--- src/rtl/de4_qsys_nios2_qsys_div_cell_pkg.sv ---
// Shared types and constants for the iterative 32-bit divider cell.
// Holds the FSM state type, sizing constants and the magnitude helper.
package de4_qsys_nios2_qsys_div_cell_pkg;

    localparam int DIV_WIDTH = 32;
    localparam int DIV_ITER  = 32;
    localparam int CNT_W     = $clog2(DIV_ITER);

    localparam logic [DIV_WIDTH-1:0] DIV0_QUOTIENT = 32'hFFFFFFFF;

    typedef enum logic [1:0] {
        S_IDLE,
        S_RUN,
        S_FIXUP,
        S_DONE
    } div_state_e;

    // 0x80000000 maps onto itself, which reads correctly as unsigned 2^31
    function automatic logic [DIV_WIDTH-1:0] abs_val(
        input logic [DIV_WIDTH-1:0] v,
        input logic                 en
    );
        return (en && v[DIV_WIDTH-1]) ? -v : v;
    endfunction

endpackage

--- src/rtl/de4_qsys_nios2_qsys_div_cell_if.sv ---
// Request/result bundle between the execute stage and the divider cell.
// The master drives operands and control; the slave returns results.
interface de4_qsys_nios2_qsys_div_cell_if;
    import de4_qsys_nios2_qsys_div_cell_pkg::*;

    logic                 E_div_start;
    logic                 E_div_abort;
    logic                 E_ctrl_div_signed;
    logic [DIV_WIDTH-1:0] E_src1_div_cell;
    logic [DIV_WIDTH-1:0] E_src2_div_cell;
    logic [DIV_WIDTH-1:0] A_div_quotient;
    logic [DIV_WIDTH-1:0] A_div_remainder;
    logic                 A_div_busy;
    logic                 A_div_done;
    logic                 A_div_by_zero;

    modport master (
        output E_div_start, E_div_abort, E_ctrl_div_signed,
        output E_src1_div_cell, E_src2_div_cell,
        input  A_div_quotient, A_div_remainder,
        input  A_div_busy, A_div_done, A_div_by_zero
    );

    modport slave (
        input  E_div_start, E_div_abort, E_ctrl_div_signed,
        input  E_src1_div_cell, E_src2_div_cell,
        output A_div_quotient, A_div_remainder,
        output A_div_busy, A_div_done, A_div_by_zero
    );

endinterface

--- src/rtl/de4_qsys_nios2_qsys_div_step.sv ---
// One radix-2 restoring division step, purely combinational.
// Shifts the next dividend bit in, trial-subtracts, keeps or restores.
module de4_qsys_nios2_qsys_div_step
    import de4_qsys_nios2_qsys_div_cell_pkg::*;
(
    input  logic [DIV_WIDTH:0]   rem_i,
    input  logic                 bit_i,
    input  logic [DIV_WIDTH-1:0] dvsr_i,
    output logic [DIV_WIDTH:0]   rem_o,
    output logic                 qbit_o
);

    logic [DIV_WIDTH+1:0] shl;
    logic [DIV_WIDTH+1:0] diff;

    // Extra top bit of diff acts as the borrow out of the trial subtract
    always_comb begin
        shl    = {rem_i, bit_i};
        diff   = shl - {2'b00, dvsr_i};
        qbit_o = ~diff[DIV_WIDTH+1];
        rem_o  = qbit_o ? diff[DIV_WIDTH:0] : shl[DIV_WIDTH:0];
    end

endmodule

--- src/rtl/de4_qsys_nios2_qsys_div_cell.sv ---
// Multi-cycle signed/unsigned 32-bit divider with fixed 34-cycle latency.
// Magnitudes are divided by restoring steps, then signs are fixed up.
module de4_qsys_nios2_qsys_div_cell
    import de4_qsys_nios2_qsys_div_cell_pkg::*;
(
    input  logic                              clk,
    input  logic                              reset_n,
    de4_qsys_nios2_qsys_div_cell_if.slave     bus
);

    div_state_e           state_q, state_d;
    logic [CNT_W-1:0]     cnt_q, cnt_d;
    logic [DIV_WIDTH-1:0] q_q, q_d;
    logic [DIV_WIDTH:0]   r_q, r_d;
    logic [DIV_WIDTH-1:0] dvsr_q, dvsr_d;
    logic [DIV_WIDTH-1:0] dvnd_q, dvnd_d;
    logic                 negq_q, negq_d;
    logic                 negr_q, negr_d;
    logic                 zero_q, zero_d;
    logic [DIV_WIDTH-1:0] quot_q, quot_d;
    logic [DIV_WIDTH-1:0] rem_q, rem_d;
    logic                 by0_q, by0_d;
    logic                 done_q, done_d;
    logic                 busy;
    logic                 accept;

    logic [DIV_WIDTH:0]   step_rem;
    logic                 step_qbit;

    assign accept = bus.E_div_start && !bus.E_div_abort;

    de4_qsys_nios2_qsys_div_step u_step (
        .rem_i  (r_q),
        .bit_i  (q_q[DIV_WIDTH-1]),
        .dvsr_i (dvsr_q),
        .rem_o  (step_rem),
        .qbit_o (step_qbit)
    );

    always_ff @(posedge clk or negedge reset_n) begin
        if (!reset_n) begin
            state_q <= S_IDLE;
        end else begin
            state_q <= state_d;
        end
    end

    always_comb begin
        state_d = state_q;
        unique case (state_q)
            S_IDLE:  if (accept) state_d = S_RUN;
            S_RUN: begin
                if (bus.E_div_abort) begin
                    state_d = S_IDLE;
                end else if (cnt_q == CNT_W'(DIV_ITER - 1)) begin
                    state_d = S_FIXUP;
                end
            end
            S_FIXUP: state_d = bus.E_div_abort ? S_IDLE : S_DONE;
            S_DONE:  state_d = S_IDLE;
            default: state_d = S_IDLE;
        endcase
    end

    always_comb begin
        busy = (state_q == S_RUN) || (state_q == S_FIXUP);
    end

    always_comb begin
        cnt_d  = cnt_q;
        q_d    = q_q;
        r_d    = r_q;
        dvsr_d = dvsr_q;
        dvnd_d = dvnd_q;
        negq_d = negq_q;
        negr_d = negr_q;
        zero_d = zero_q;
        quot_d = quot_q;
        rem_d  = rem_q;
        by0_d  = by0_q;
        done_d = 1'b0;
        unique case (state_q)
            S_IDLE: begin
                if (accept) begin
                    negq_d = bus.E_ctrl_div_signed &&
                             (bus.E_src1_div_cell[DIV_WIDTH-1] ^
                              bus.E_src2_div_cell[DIV_WIDTH-1]);
                    negr_d = bus.E_ctrl_div_signed &&
                             bus.E_src1_div_cell[DIV_WIDTH-1];
                    dvnd_d = bus.E_src1_div_cell;
                    dvsr_d = abs_val(bus.E_src2_div_cell,
                                     bus.E_ctrl_div_signed);
                    q_d    = abs_val(bus.E_src1_div_cell,
                                     bus.E_ctrl_div_signed);
                    r_d    = '0;
                    cnt_d  = '0;
                    zero_d = (bus.E_src2_div_cell == '0);
                end
            end
            S_RUN: begin
                q_d   = {q_q[DIV_WIDTH-2:0], step_qbit};
                r_d   = step_rem;
                cnt_d = cnt_q + CNT_W'(1);
            end
            S_FIXUP: begin
                if (negq_q) q_d = -q_q;
                if (negr_q) r_d = {1'b0, -r_q[DIV_WIDTH-1:0]};
            end
            S_DONE: begin
                // Divide-by-zero reports the untouched original dividend
                quot_d = zero_q ? DIV0_QUOTIENT : q_q;
                rem_d  = zero_q ? dvnd_q : r_q[DIV_WIDTH-1:0];
                by0_d  = zero_q;
                done_d = 1'b1;
            end
            default: ;
        endcase
    end

    always_ff @(posedge clk or negedge reset_n) begin
        if (!reset_n) begin
            cnt_q  <= '0;
            q_q    <= '0;
            r_q    <= '0;
            dvsr_q <= '0;
            dvnd_q <= '0;
            negq_q <= 1'b0;
            negr_q <= 1'b0;
            zero_q <= 1'b0;
            quot_q <= '0;
            rem_q  <= '0;
            by0_q  <= 1'b0;
            done_q <= 1'b0;
        end else begin
            cnt_q  <= cnt_d;
            q_q    <= q_d;
            r_q    <= r_d;
            dvsr_q <= dvsr_d;
            dvnd_q <= dvnd_d;
            negq_q <= negq_d;
            negr_q <= negr_d;
            zero_q <= zero_d;
            quot_q <= quot_d;
            rem_q  <= rem_d;
            by0_q  <= by0_d;
            done_q <= done_d;
        end
    end

    assign bus.A_div_quotient  = quot_q;
    assign bus.A_div_remainder = rem_q;
    assign bus.A_div_busy      = busy;
    assign bus.A_div_done      = done_q;
    assign bus.A_div_by_zero   = by0_q;

endmodule

--- src/flat_wrapper.sv ---
// flat-port wrapper written by rule: the top's interface ports become plain ports
module de4_qsys_nios2_qsys_div_cell_flat import de4_qsys_nios2_qsys_div_cell_pkg::*;
  (clk, reset_n, bus_E_div_start, bus_E_div_abort, bus_E_ctrl_div_signed, bus_E_src1_div_cell, bus_E_src2_div_cell, bus_A_div_quotient, bus_A_div_remainder, bus_A_div_busy, bus_A_div_done, bus_A_div_by_zero);
  de4_qsys_nios2_qsys_div_cell_if bus_i ();
  input  logic clk;
  input  logic reset_n;
  input wire logic [$bits(bus_i.E_div_start)-1:0] bus_E_div_start;
  input wire logic [$bits(bus_i.E_div_abort)-1:0] bus_E_div_abort;
  input wire logic [$bits(bus_i.E_ctrl_div_signed)-1:0] bus_E_ctrl_div_signed;
  input wire logic [$bits(bus_i.E_src1_div_cell)-1:0] bus_E_src1_div_cell;
  input wire logic [$bits(bus_i.E_src2_div_cell)-1:0] bus_E_src2_div_cell;
  output wire logic [$bits(bus_i.A_div_quotient)-1:0] bus_A_div_quotient;
  output wire logic [$bits(bus_i.A_div_remainder)-1:0] bus_A_div_remainder;
  output wire logic [$bits(bus_i.A_div_busy)-1:0] bus_A_div_busy;
  output wire logic [$bits(bus_i.A_div_done)-1:0] bus_A_div_done;
  output wire logic [$bits(bus_i.A_div_by_zero)-1:0] bus_A_div_by_zero;
  assign bus_i.E_div_start = bus_E_div_start;
  assign bus_i.E_div_abort = bus_E_div_abort;
  assign bus_i.E_ctrl_div_signed = bus_E_ctrl_div_signed;
  assign bus_i.E_src1_div_cell = bus_E_src1_div_cell;
  assign bus_i.E_src2_div_cell = bus_E_src2_div_cell;
  assign bus_A_div_quotient = bus_i.A_div_quotient;
  assign bus_A_div_remainder = bus_i.A_div_remainder;
  assign bus_A_div_busy = bus_i.A_div_busy;
  assign bus_A_div_done = bus_i.A_div_done;
  assign bus_A_div_by_zero = bus_i.A_div_by_zero;
  de4_qsys_nios2_qsys_div_cell u_core (.clk(clk), .reset_n(reset_n), .bus(bus_i));
endmodule
--- config.mk ---
export PLATFORM = ihp-sg13g2
export DESIGN_NAME = de4_qsys_nios2_qsys_div_cell_flat
export DESIGN_NICKNAME = d
export VERILOG_FILES = /design/src/rtl/de4_qsys_nios2_qsys_div_cell_pkg.sv /design/src/rtl/de4_qsys_nios2_qsys_div_cell_if.sv /design/src/rtl/de4_qsys_nios2_qsys_div_step.sv /design/src/rtl/de4_qsys_nios2_qsys_div_cell.sv /design/src/flat_wrapper.sv
export SDC_FILE = /design/constraint.sdc
export NUM_CORES = 1
export LEC_CHECK = 0
export BUFFER_PORTS_ARGS = -buffer_cell sg13g2_buf_2
export CORE_MARGIN = 17
export CORE_UTILIZATION = 40
export CTS_BUF_LIST = sg13g2_buf_8 sg13g2_buf_16
export CTS_CLUSTER_SIZE = 5
export DETAILED_ROUTE_END_ITERATION = 10
export PLACE_DENSITY = 0.62
export RECOVER_POWER = 100
export SLEW_MARGIN = 10
export SYNTH_ARGS = -nofsm -noshare
export SYNTH_HDL_FRONTEND = slang
export SYNTH_SLANG_ARGS = --single-unit
export TNS_END_PERCENT = 20
--- constraint.sdc ---
create_clock -name clk -period 3.8 [get_ports clk]
set_clock_uncertainty 0.05 [all_clocks]
set_input_delay 0.19 -clock clk [delete_from_list [all_inputs] [get_ports clk]]
set_output_delay 0.19 -clock clk [all_outputs]
set_load 0.02 [all_outputs]
==> run metrics, run 1 <==
outcome complete, no violations; DRT Pass-1 Iters 5; Setup CP Type reg -> reg; crit share post-route 84.9%; PwrDens 312 mW/mm2; CTS tree built; critical path's largest stage delay 370 ps; Reg clk slew, reported paths 20 ps; post-synthesis cell type count 38; # DRC 0; Die Width 280 um; static leakage 2.14 uW; post-synthesis sequential area ratio 41.6%; routed vias/inst 6.38; height of the chip 280 um; HPWL after DPL 42600 um; Multi-input gate area 0.0122 mm2; initial antenna violation count 0; worst-path cell chain buf_1 -> nor2b_1 -> nor4_1 -> o21ai_1 -> a221oi_1 -> o21ai_1 -> a21oi_1 -> a21o_1 -> nor4_1 -> or4_1 -> nor3_1 -> nor4_1 -> buf_1 -> buf_1 -> buf_1 -> nor3_1 -> xnor2_1 -> o21ai_1; Worst Path Arrival 3370 ps; Hold Violations, Final 0; WL Metal3 26400 um; final wirelength 53500 um; top area cells in the synthesized netlist dfrbpq_1, o21ai_1, nand2_1; final instance area 0.0274 mm2; global-route wire length before repair 82300 um; WL Metal4 2320 um; transition time of the tightest slew-check pin 417 ps; TNS Setup 0 ps; via count 12200; Net Count, Synth 1780; # fillers 3603; initial core utilization 40.7%; # rows 64; RSZ-0062 raised after global routing no; area share of the largest cell type after synthesis 41.6%; Critical Path RT 3940 ps; max frequency 0.310 GHz; cell count after synthesis 1711; Total GRT Usage 8.89%; CP Max Fanout 8; Core Region 0.0593 mm2; Top Family by Delay on Critical Path compound AO/OA/AOI/OAI gates; Rel. slew slack 83.4%; Startpoint Class register; top-level port count 136; Synth Flop Type dfrbpq_1; tap cells 0; cts hold-fix bufs 1; DR WL/cell 28.1 um; Placer Congestion 0.484; placed cell area 0.0252 mm2; Num CTS Buffers 50; min Tclk post-route 3230 ps; DR iter-0 viols 691; top layer in use Metal5; Area growth syn-to-layout 13.7%; syn avg cell area 14.1 um2; Ant. Diodes 0; Crit. End Element register; synth cell count leaders o21ai_1, dfrbpq_1, nand2_1, nor2_1, a21oi_1; HP Class in -> reg; Yosys Warn Count 1; Post-Syn Area 0.0241 mm2; clock latency on the worst-skew pair 320 ps; maximum VDD drop 9.96 mV; share of cells above drive strength 1 7.09%; CTS root buffer buf_8; Most Frequent Cell on Critical Path buf_1; input/output buffers 135; max-cap violations 0; wl on Metal2 24800 um; slowest CP cell a221oi_1; htree depth 3; register bit total from synthesis 205; largest area contributor in the netlist dfrbpq_1; Setup violations, final 0; PostCTS Resize Cnt 0; largest net degree at the start of global routing 9; post-route ant nets 0; Buf+Inv Stages, Crit Path 4; total gr overflow 0; number of global-route vias before repair 12300; Die ar. 0.0782 mm2; register area 0.0100 mm2; Final Max Tran Viols 0; Final #Nets 1967; Max Root-Sink Buffers 3; Setup Buffers After CTS 0; clock sinks 205; max-fanout violation count 0; top-count cell post-synth o21ai_1
## registers in the layout, indices dropped and copies added, names as in the netlist, 2 cells and up
name                        count
u_core.bus.A_div_quotient      32
u_core.bus.A_div_remainder     32
u_core.cnt_q                    5
u_core.dvnd_q                  32
u_core.dvsr_q                  32
u_core.q_q                     32
u_core.r_q                     33
u_core.state_q                  2
## path summary, 6_finish.rpt
path                                                from                            end  cells after the start  slack (ps)
setup / recovery                           u_core.r_q[1]                 u_core.r_q[14]                     18         570
hold / removal                   bus_E_src1_div_cell[30]              u_core.dvnd_q[30]                      2          50
setup reg to reg                           u_core.r_q[1]                 u_core.r_q[14]                     18         570
hold reg to reg            u_core.bus.A_div_remainder[9]  u_core.bus.A_div_remainder[9]                      2         230
max in group asynchronous                        reset_n               u_core.dvsr_q[5]                      5        2430
min in group asynchronous                        reset_n  u_core.bus.A_div_quotient[18]                      1         250
## cells by family after synthesis
family	share of synthesized area, %
AND/OR/NAND/NOR	21.9
AO/OA/AOI/OAI	19.1
buffers and inverters	7.75
flip-flops	41.6
XOR/XNOR	7.58
multiplexers	2.11
## report_power, final
group	internal, uW	total, uW	switching [uW]
Sequential	3440	3740	305
Combinational	840	2020	1180
Clock	1990	2800	810
## layer usage
metal,vias up,GRT usage [%]
Metal1,6313,-
Metal2,5553,19.6
Metal3,282,15.7
Metal4,2,0.632
Metal5,-,0
## stage by stage
step | hold slack [ps] | setup WS, ps | utilization, % | instances | power (uW)
final | 48.8 | 573 | 46.2 | 1903 | 8560
after global routing | 12.3 | 326 | 46.2 | 1903 | 8940
after CTS | 20.6 | 604 | 46.5 | 1903 | 8580
after detailed placement | 226 | 630 | 42.5 | 1845 | 5770
after global placement | 222 | 689 | 42.5 | 1845 | 5720
after floorplan | 193 | 1320 | - | 1711 | 5260
## cell usage in the layout (no fill, tap or decap), types with 37 or more instances in the layout
cell / instances
nand2_1: 179
nor2_1: 150
nor2b_1: 46
buf_2: 65
o21ai_1: 250
xor2_1: 38
a21oi_1: 141
buf_1: 227
nor3_1: 78
a22oi_1: 37
nand2b_1: 39
xnor2_1: 88
dfrbpq_1: 205
buf_16: 48
inv_1: 106
## worst reg2reg max path: cells and delay by family, from the launching register on
family	cells	stage delay (ps)
and+or+nand+nor	7	910
xor gates and xnor gates	1	110
DFF	1	210
buffers and inverters	4	650
AOI/OAI and AO/OA	6	1170
## layout make-up
type / instances / share of cell area, %
Clock buffer: 57 / 8.71
Inverter: 106 / 2.10
Multi-Input combinational cell: 1242 / 44.4
Sequential cell: 205 / 36.6
Timing Repair Buffer: 293 / 8.21
Power figures use the tool's default switching activity.
==> inputs of run 2 (changes only) <==
Clock period 3.8 ns to 3.3 ns, I/O delays scaled along.
==> run metrics, run 2 (synthesis gave the netlist of run 1 again) <==
Final #Nets 1978; htree depth 3; max frequency 0.329 GHz; Max Root-Sink Buffers 3; Top reg by flops u_core.r_q; CP Max Fanout 4; # fillers 3607; Die ar. 0.0782 mm2; post-route ant nets 0; initial antenna violation count 0; height of the chip 280 um; share of cells above drive strength 1 7.05%; commonest non-fill, non-tap cell in the layout o21ai_1; max-fanout violation count 0; via count 12300; WL Metal3 26500 um; Num CTS Buffers 50; Pwr Total 9920 uW; Critical Path RT 3420 ps; Placer Congestion 0.483; Final Max Tran Viols 0; CTS tree built; register area 0.0100 mm2; number of global-route vias before repair 12200; PwrDens 360 mW/mm2; maximum VDD drop 12.0 mV; Multi-input gate area 0.0122 mm2; most frequent cells in the layout o21ai_1, buf_1, dfrbpq_1; max reg flops 33; # DRC 0; transition time of the tightest slew-check pin 411 ps; placed cell area 0.0252 mm2; Reg clk slew, reported paths 20 ps; largest net degree at the start of global routing 9; clock share of power 32.7%; Placed Cells 1849; Core Region 0.0593 mm2; Rel. slew slack 83.6%; clock latency on the worst-skew pair 330 ps; sequential power share 43.3%; Cell Count, Final, Fillers Out 1914; final wirelength 54900 um; Die Width 280 um; Worst Path Arrival 3160 ps; Ant. Diodes 0; Area growth syn-to-layout 14.4%; global-route wire length before repair 83600 um; Cell Int Power 7240 uW; wl on Metal2 26500 um; outcome complete, no violations; CTS root buffer buf_8; TNS Setup 0 ps; Hold Violations, Final 0; Crit. End Element register; initial core utilization 40.7%; WHS 26.7 ps; clock sinks 205; DR iter-0 viols 861; Setup CP Type in -> reg; DR WL/cell 28.7 um; Total GRT Usage 9.07%; Sw Pwr 2680 uW; # rows 64; tap cells 0; routed vias/inst 6.41; HPWL after DPL 43300 um; RSZ-0062 raised after global routing no; Setup violations, final 0; Gate power share 23.9%; max-cap violations 0; WL Metal4 1860 um; HP Class in -> reg; min Tclk post-route 3040 ps; Startpoint Class input port; total gr overflow 0; static leakage 2.13 uW; DRT Pass-1 Iters 4; crit share post-route 92.2%; input/output buffers 135; top-level port count 136; PostCTS Resize Cnt 0; Net Sw Frac 27.0%; final instance area 0.0276 mm2
[run 2: cell count changes in the layout (fill, tap and decap cells not counted), moves of 2 or more]
cell	change
dlygate4sd3_1	+7
buf_1	+3
nor2_2	-2
nor2_1	+2
[run 2: power by group through the flow]
stage	clock network, uW	registers [uW]	logic (uW)
2_1_floorplan	0	4120	1930
3_3_place_gp	0	4310	2310
3_5_place_dp	0	4320	2350
4_1_cts	3260	4300	2370
5_1_grt	3370	4360	2640
6_report	3240	4300	2380
[run 2: final cells by class]
| class | instances | share of cell area, % |
|---|---|---|
| inverters | 106 | 2.09 |
| multi-input cells | 1242 | 44.1 |
| repair buffers | 304 | 8.71 |
| clock buffers | 57 | 8.66 |
| flip-flops and latches | 205 | 36.4 |
[run 2: final timing paths]
check                      cells after the start  slack [ps]                              to                      startpoint
max                                           16         260                  u_core.q_q[31]          bus_E_src1_div_cell[6]
min                                            3          30               u_core.dvsr_q[23]         bus_E_src2_div_cell[23]
max reg2reg                                   17         290                  u_core.r_q[14]                   u_core.r_q[4]
min reg2reg                                    2         230  u_core.bus.A_div_remainder[13]  u_core.bus.A_div_remainder[13]
max in group asynchronous                      5        1920                u_core.dvsr_q[4]                         reset_n
min in group asynchronous                      2         400                  u_core.q_q[22]                         reset_n
[run 2: worst max-delay path: stages]
cell and delay (ps):
dlygate4sd3_1 360, buf_1 110, nor2_1 170, nand4_1 190
nor4_1 310, nand3b_1 270, nor4_2 230, nand3_1 170
or3_2 200, or3_1 180, or4_2 250, nor3_1 150
inv_1 70, o21ai_1 100, a221oi_1 90, o21ai_1 160
[run 2: stage by stage]
stage	setup WS [ps]	util [%]
after global placement	496	42.5
after global routing	61.6	46.5
after CTS	402	46.8
after detailed placement	409	42.5
final	259	46.5
after floorplan	822	-
[run 2: metal layers]
layer   global-route usage, %  part of all wire (%)
Metal2                   21.0                    48
Metal3                   15.5                    48
Metal4                  0.346                   3.4
Metal5                      0                     0
[run 2: what timing repair did]
item                                   CTS  global route
setup buffers                            0             0
endpoints found under the hold margin    8             1
hold buffers                             7             1
==> inputs of run 3 (changes only) <==
Settings changed: CORE_UTILIZATION 40 to 55, PLACE_DENSITY 0.62 to 0.8.
==> run metrics, run 3 (synthesis gave the netlist of run 1 again) <==
register area 0.0100 mm2; input/output buffers 135; Area growth syn-to-layout 14.0%; DR WL/cell 28.4 um; Final #Nets 1970; Critical Path RT 3440 ps; initial antenna violation count 0; Worst Path Arrival 3190 ps; transition time of the tightest slew-check pin 422 ps; Setup CP Type reg -> reg; Core Region 0.0426 mm2; Crit. End Element register; final wirelength 54200 um; TNS Setup 0 ps; crit share post-route 92.4%; max-cap violations 0; top-level port count 136; Total GRT Usage 11.9%; most frequent cells in the layout o21ai_1, buf_1, dfrbpq_1; Max Root-Sink Buffers 3; CP Max Fanout 7; pre-CTS WS 112 ps; Placed Cells 1843; tap cells 0; Num CTS Buffers 50; commonest non-fill, non-tap cell in the layout o21ai_1; WL Metal4 4030 um; Critical path origin u_core.r_q[4]; initial core utilization 56.6%; WHS 19.5 ps; Placer Congestion 0.501; post-route ant nets 0; crit path setup slack, layout 251 ps; WL Metal3 24500 um; height of the chip 243 um; HPWL after DPL 41700 um; share of cells above drive strength 1 7.24%; htree depth 3; CTS root buffer buf_8; r2r worst-path depth 17; # fillers 2122; max-fanout violation count 0; clock latency on the worst-skew pair 320 ps; Rel. slew slack 83.2%; Startpoint Class register; wl on Metal2 25600 um; routed vias/inst 6.74; Ant. Diodes 0; CTS tree built; HP Class in -> reg; min Tclk post-route 3050 ps; Setup violations, final 0; largest net degree at the start of global routing 9; outcome complete, no violations; Reg clk slew, reported paths 20 ps; DRT Pass-1 Iters 5; Hold Violations, Final 0; Crit Reg-Reg Startpoint u_core.r_q[4]; hold-critical path depth 3; # rows 54; global-route wire length before repair 83800 um; total gr overflow 0; Die ar. 0.0593 mm2; slowest CP cell dfrbpq_1; max frequency 0.328 GHz; static leakage 1.13 uW; Die Width 243 um; via count 12800; Multi-input gate area 0.0122 mm2; Top reg by flops u_core.r_q; Cell Count, Final, Fillers Out 1906; PwrDens 360 mW/mm2; # DRC 0; number of global-route vias before repair 12300; maximum VDD drop 5.35 mV; critical path's largest stage delay 260 ps; RSZ-0062 raised after global routing no; clock sinks 205; worst-path cell chain nor2b_1 -> nor2_1 -> a221oi_1 -> a221oi_1 -> o21ai_1 -> buf_2 -> a21oi_1 -> a21o_1 -> nor4_1 -> or4_1 -> nor3_1 -> nor4_2 -> buf_1 -> buf_1 -> nor2_1 -> xnor2_1 -> o21ai_1; DR iter-0 viols 999; Pwr Total 9910 uW; max reg flops 33; Worst Hold Launch bus_E_src2_div_cell[31]; Final Max Tran Viols 0
-- run 3: changes by cell type in the layout (fill, tap and decap cells not counted), sizes merged --
| cell | delta |
|---|---|
| dlygate4sd3 | -3 |
| buf | -5 |
-- run 3: power by group --
group	switching, uW	internal [uW]
sequential	363	3960
combinational	1400	976
clock	925	2290
total	2680	7230
-- run 3: what timing repair did --
action	4_1_cts	5_1_grt
endpoints found under the hold margin	5	1
setup buffers	0	1
hold buffers	4	1
setup endpoints to repair	0	29
resized for setup	0	1
-- run 3: critical path: cells and delay by family (launching register included) --
| kind | cells | cell delay, ps |
|---|---|---|
| buf+inv | 3 | 500 |
| simple gates | 7 | 990 |
| flops | 1 | 260 |
| xor+xnor | 1 | 110 |
| compound gates | 6 | 990 |
-- run 3: path summary, 6_finish.rpt --
| check | endpoint | slack [ps] |
|---|---|---|
| setup / recovery | u_core.r_q[3] | 250 |
| hold / removal | u_core.dvsr_q[31] | 20 |
| setup reg to reg | u_core.r_q[3] | 250 |
| hold reg to reg | u_core.bus.A_div_remainder[18] | 230 |
| max in group asynchronous | u_core.bus.A_div_remainder[28] | 1990 |
| min in group asynchronous | u_core.r_q[2] | 200 |
-- run 3: per-stage QoR --
stage,utilization (%),area (um2)
global route,64.5,27500
global placement,59.1,25200
detailed placement,59.1,25200
floorplan,-,24100
finish,64.5,27500
CTS,64.9,27600
-- run 3: metal layers --
metal	vias to the layer above	GRT usage, %	part of all wire, %
Metal4	5	0.698	7.4
Metal2	5891	29.0	47
Metal1	6329	-	-
Metal5	-	0	0.066
Metal3	619	19.1	45
-- run 3: final cells by class --
type                    instances  share of cell area (%)
flip-flops and latches        205                    36.5
clock buffers                  57                    8.69
inverters                     106                    2.10
repair buffers                296                    8.41
multi-input cells            1242                    44.3
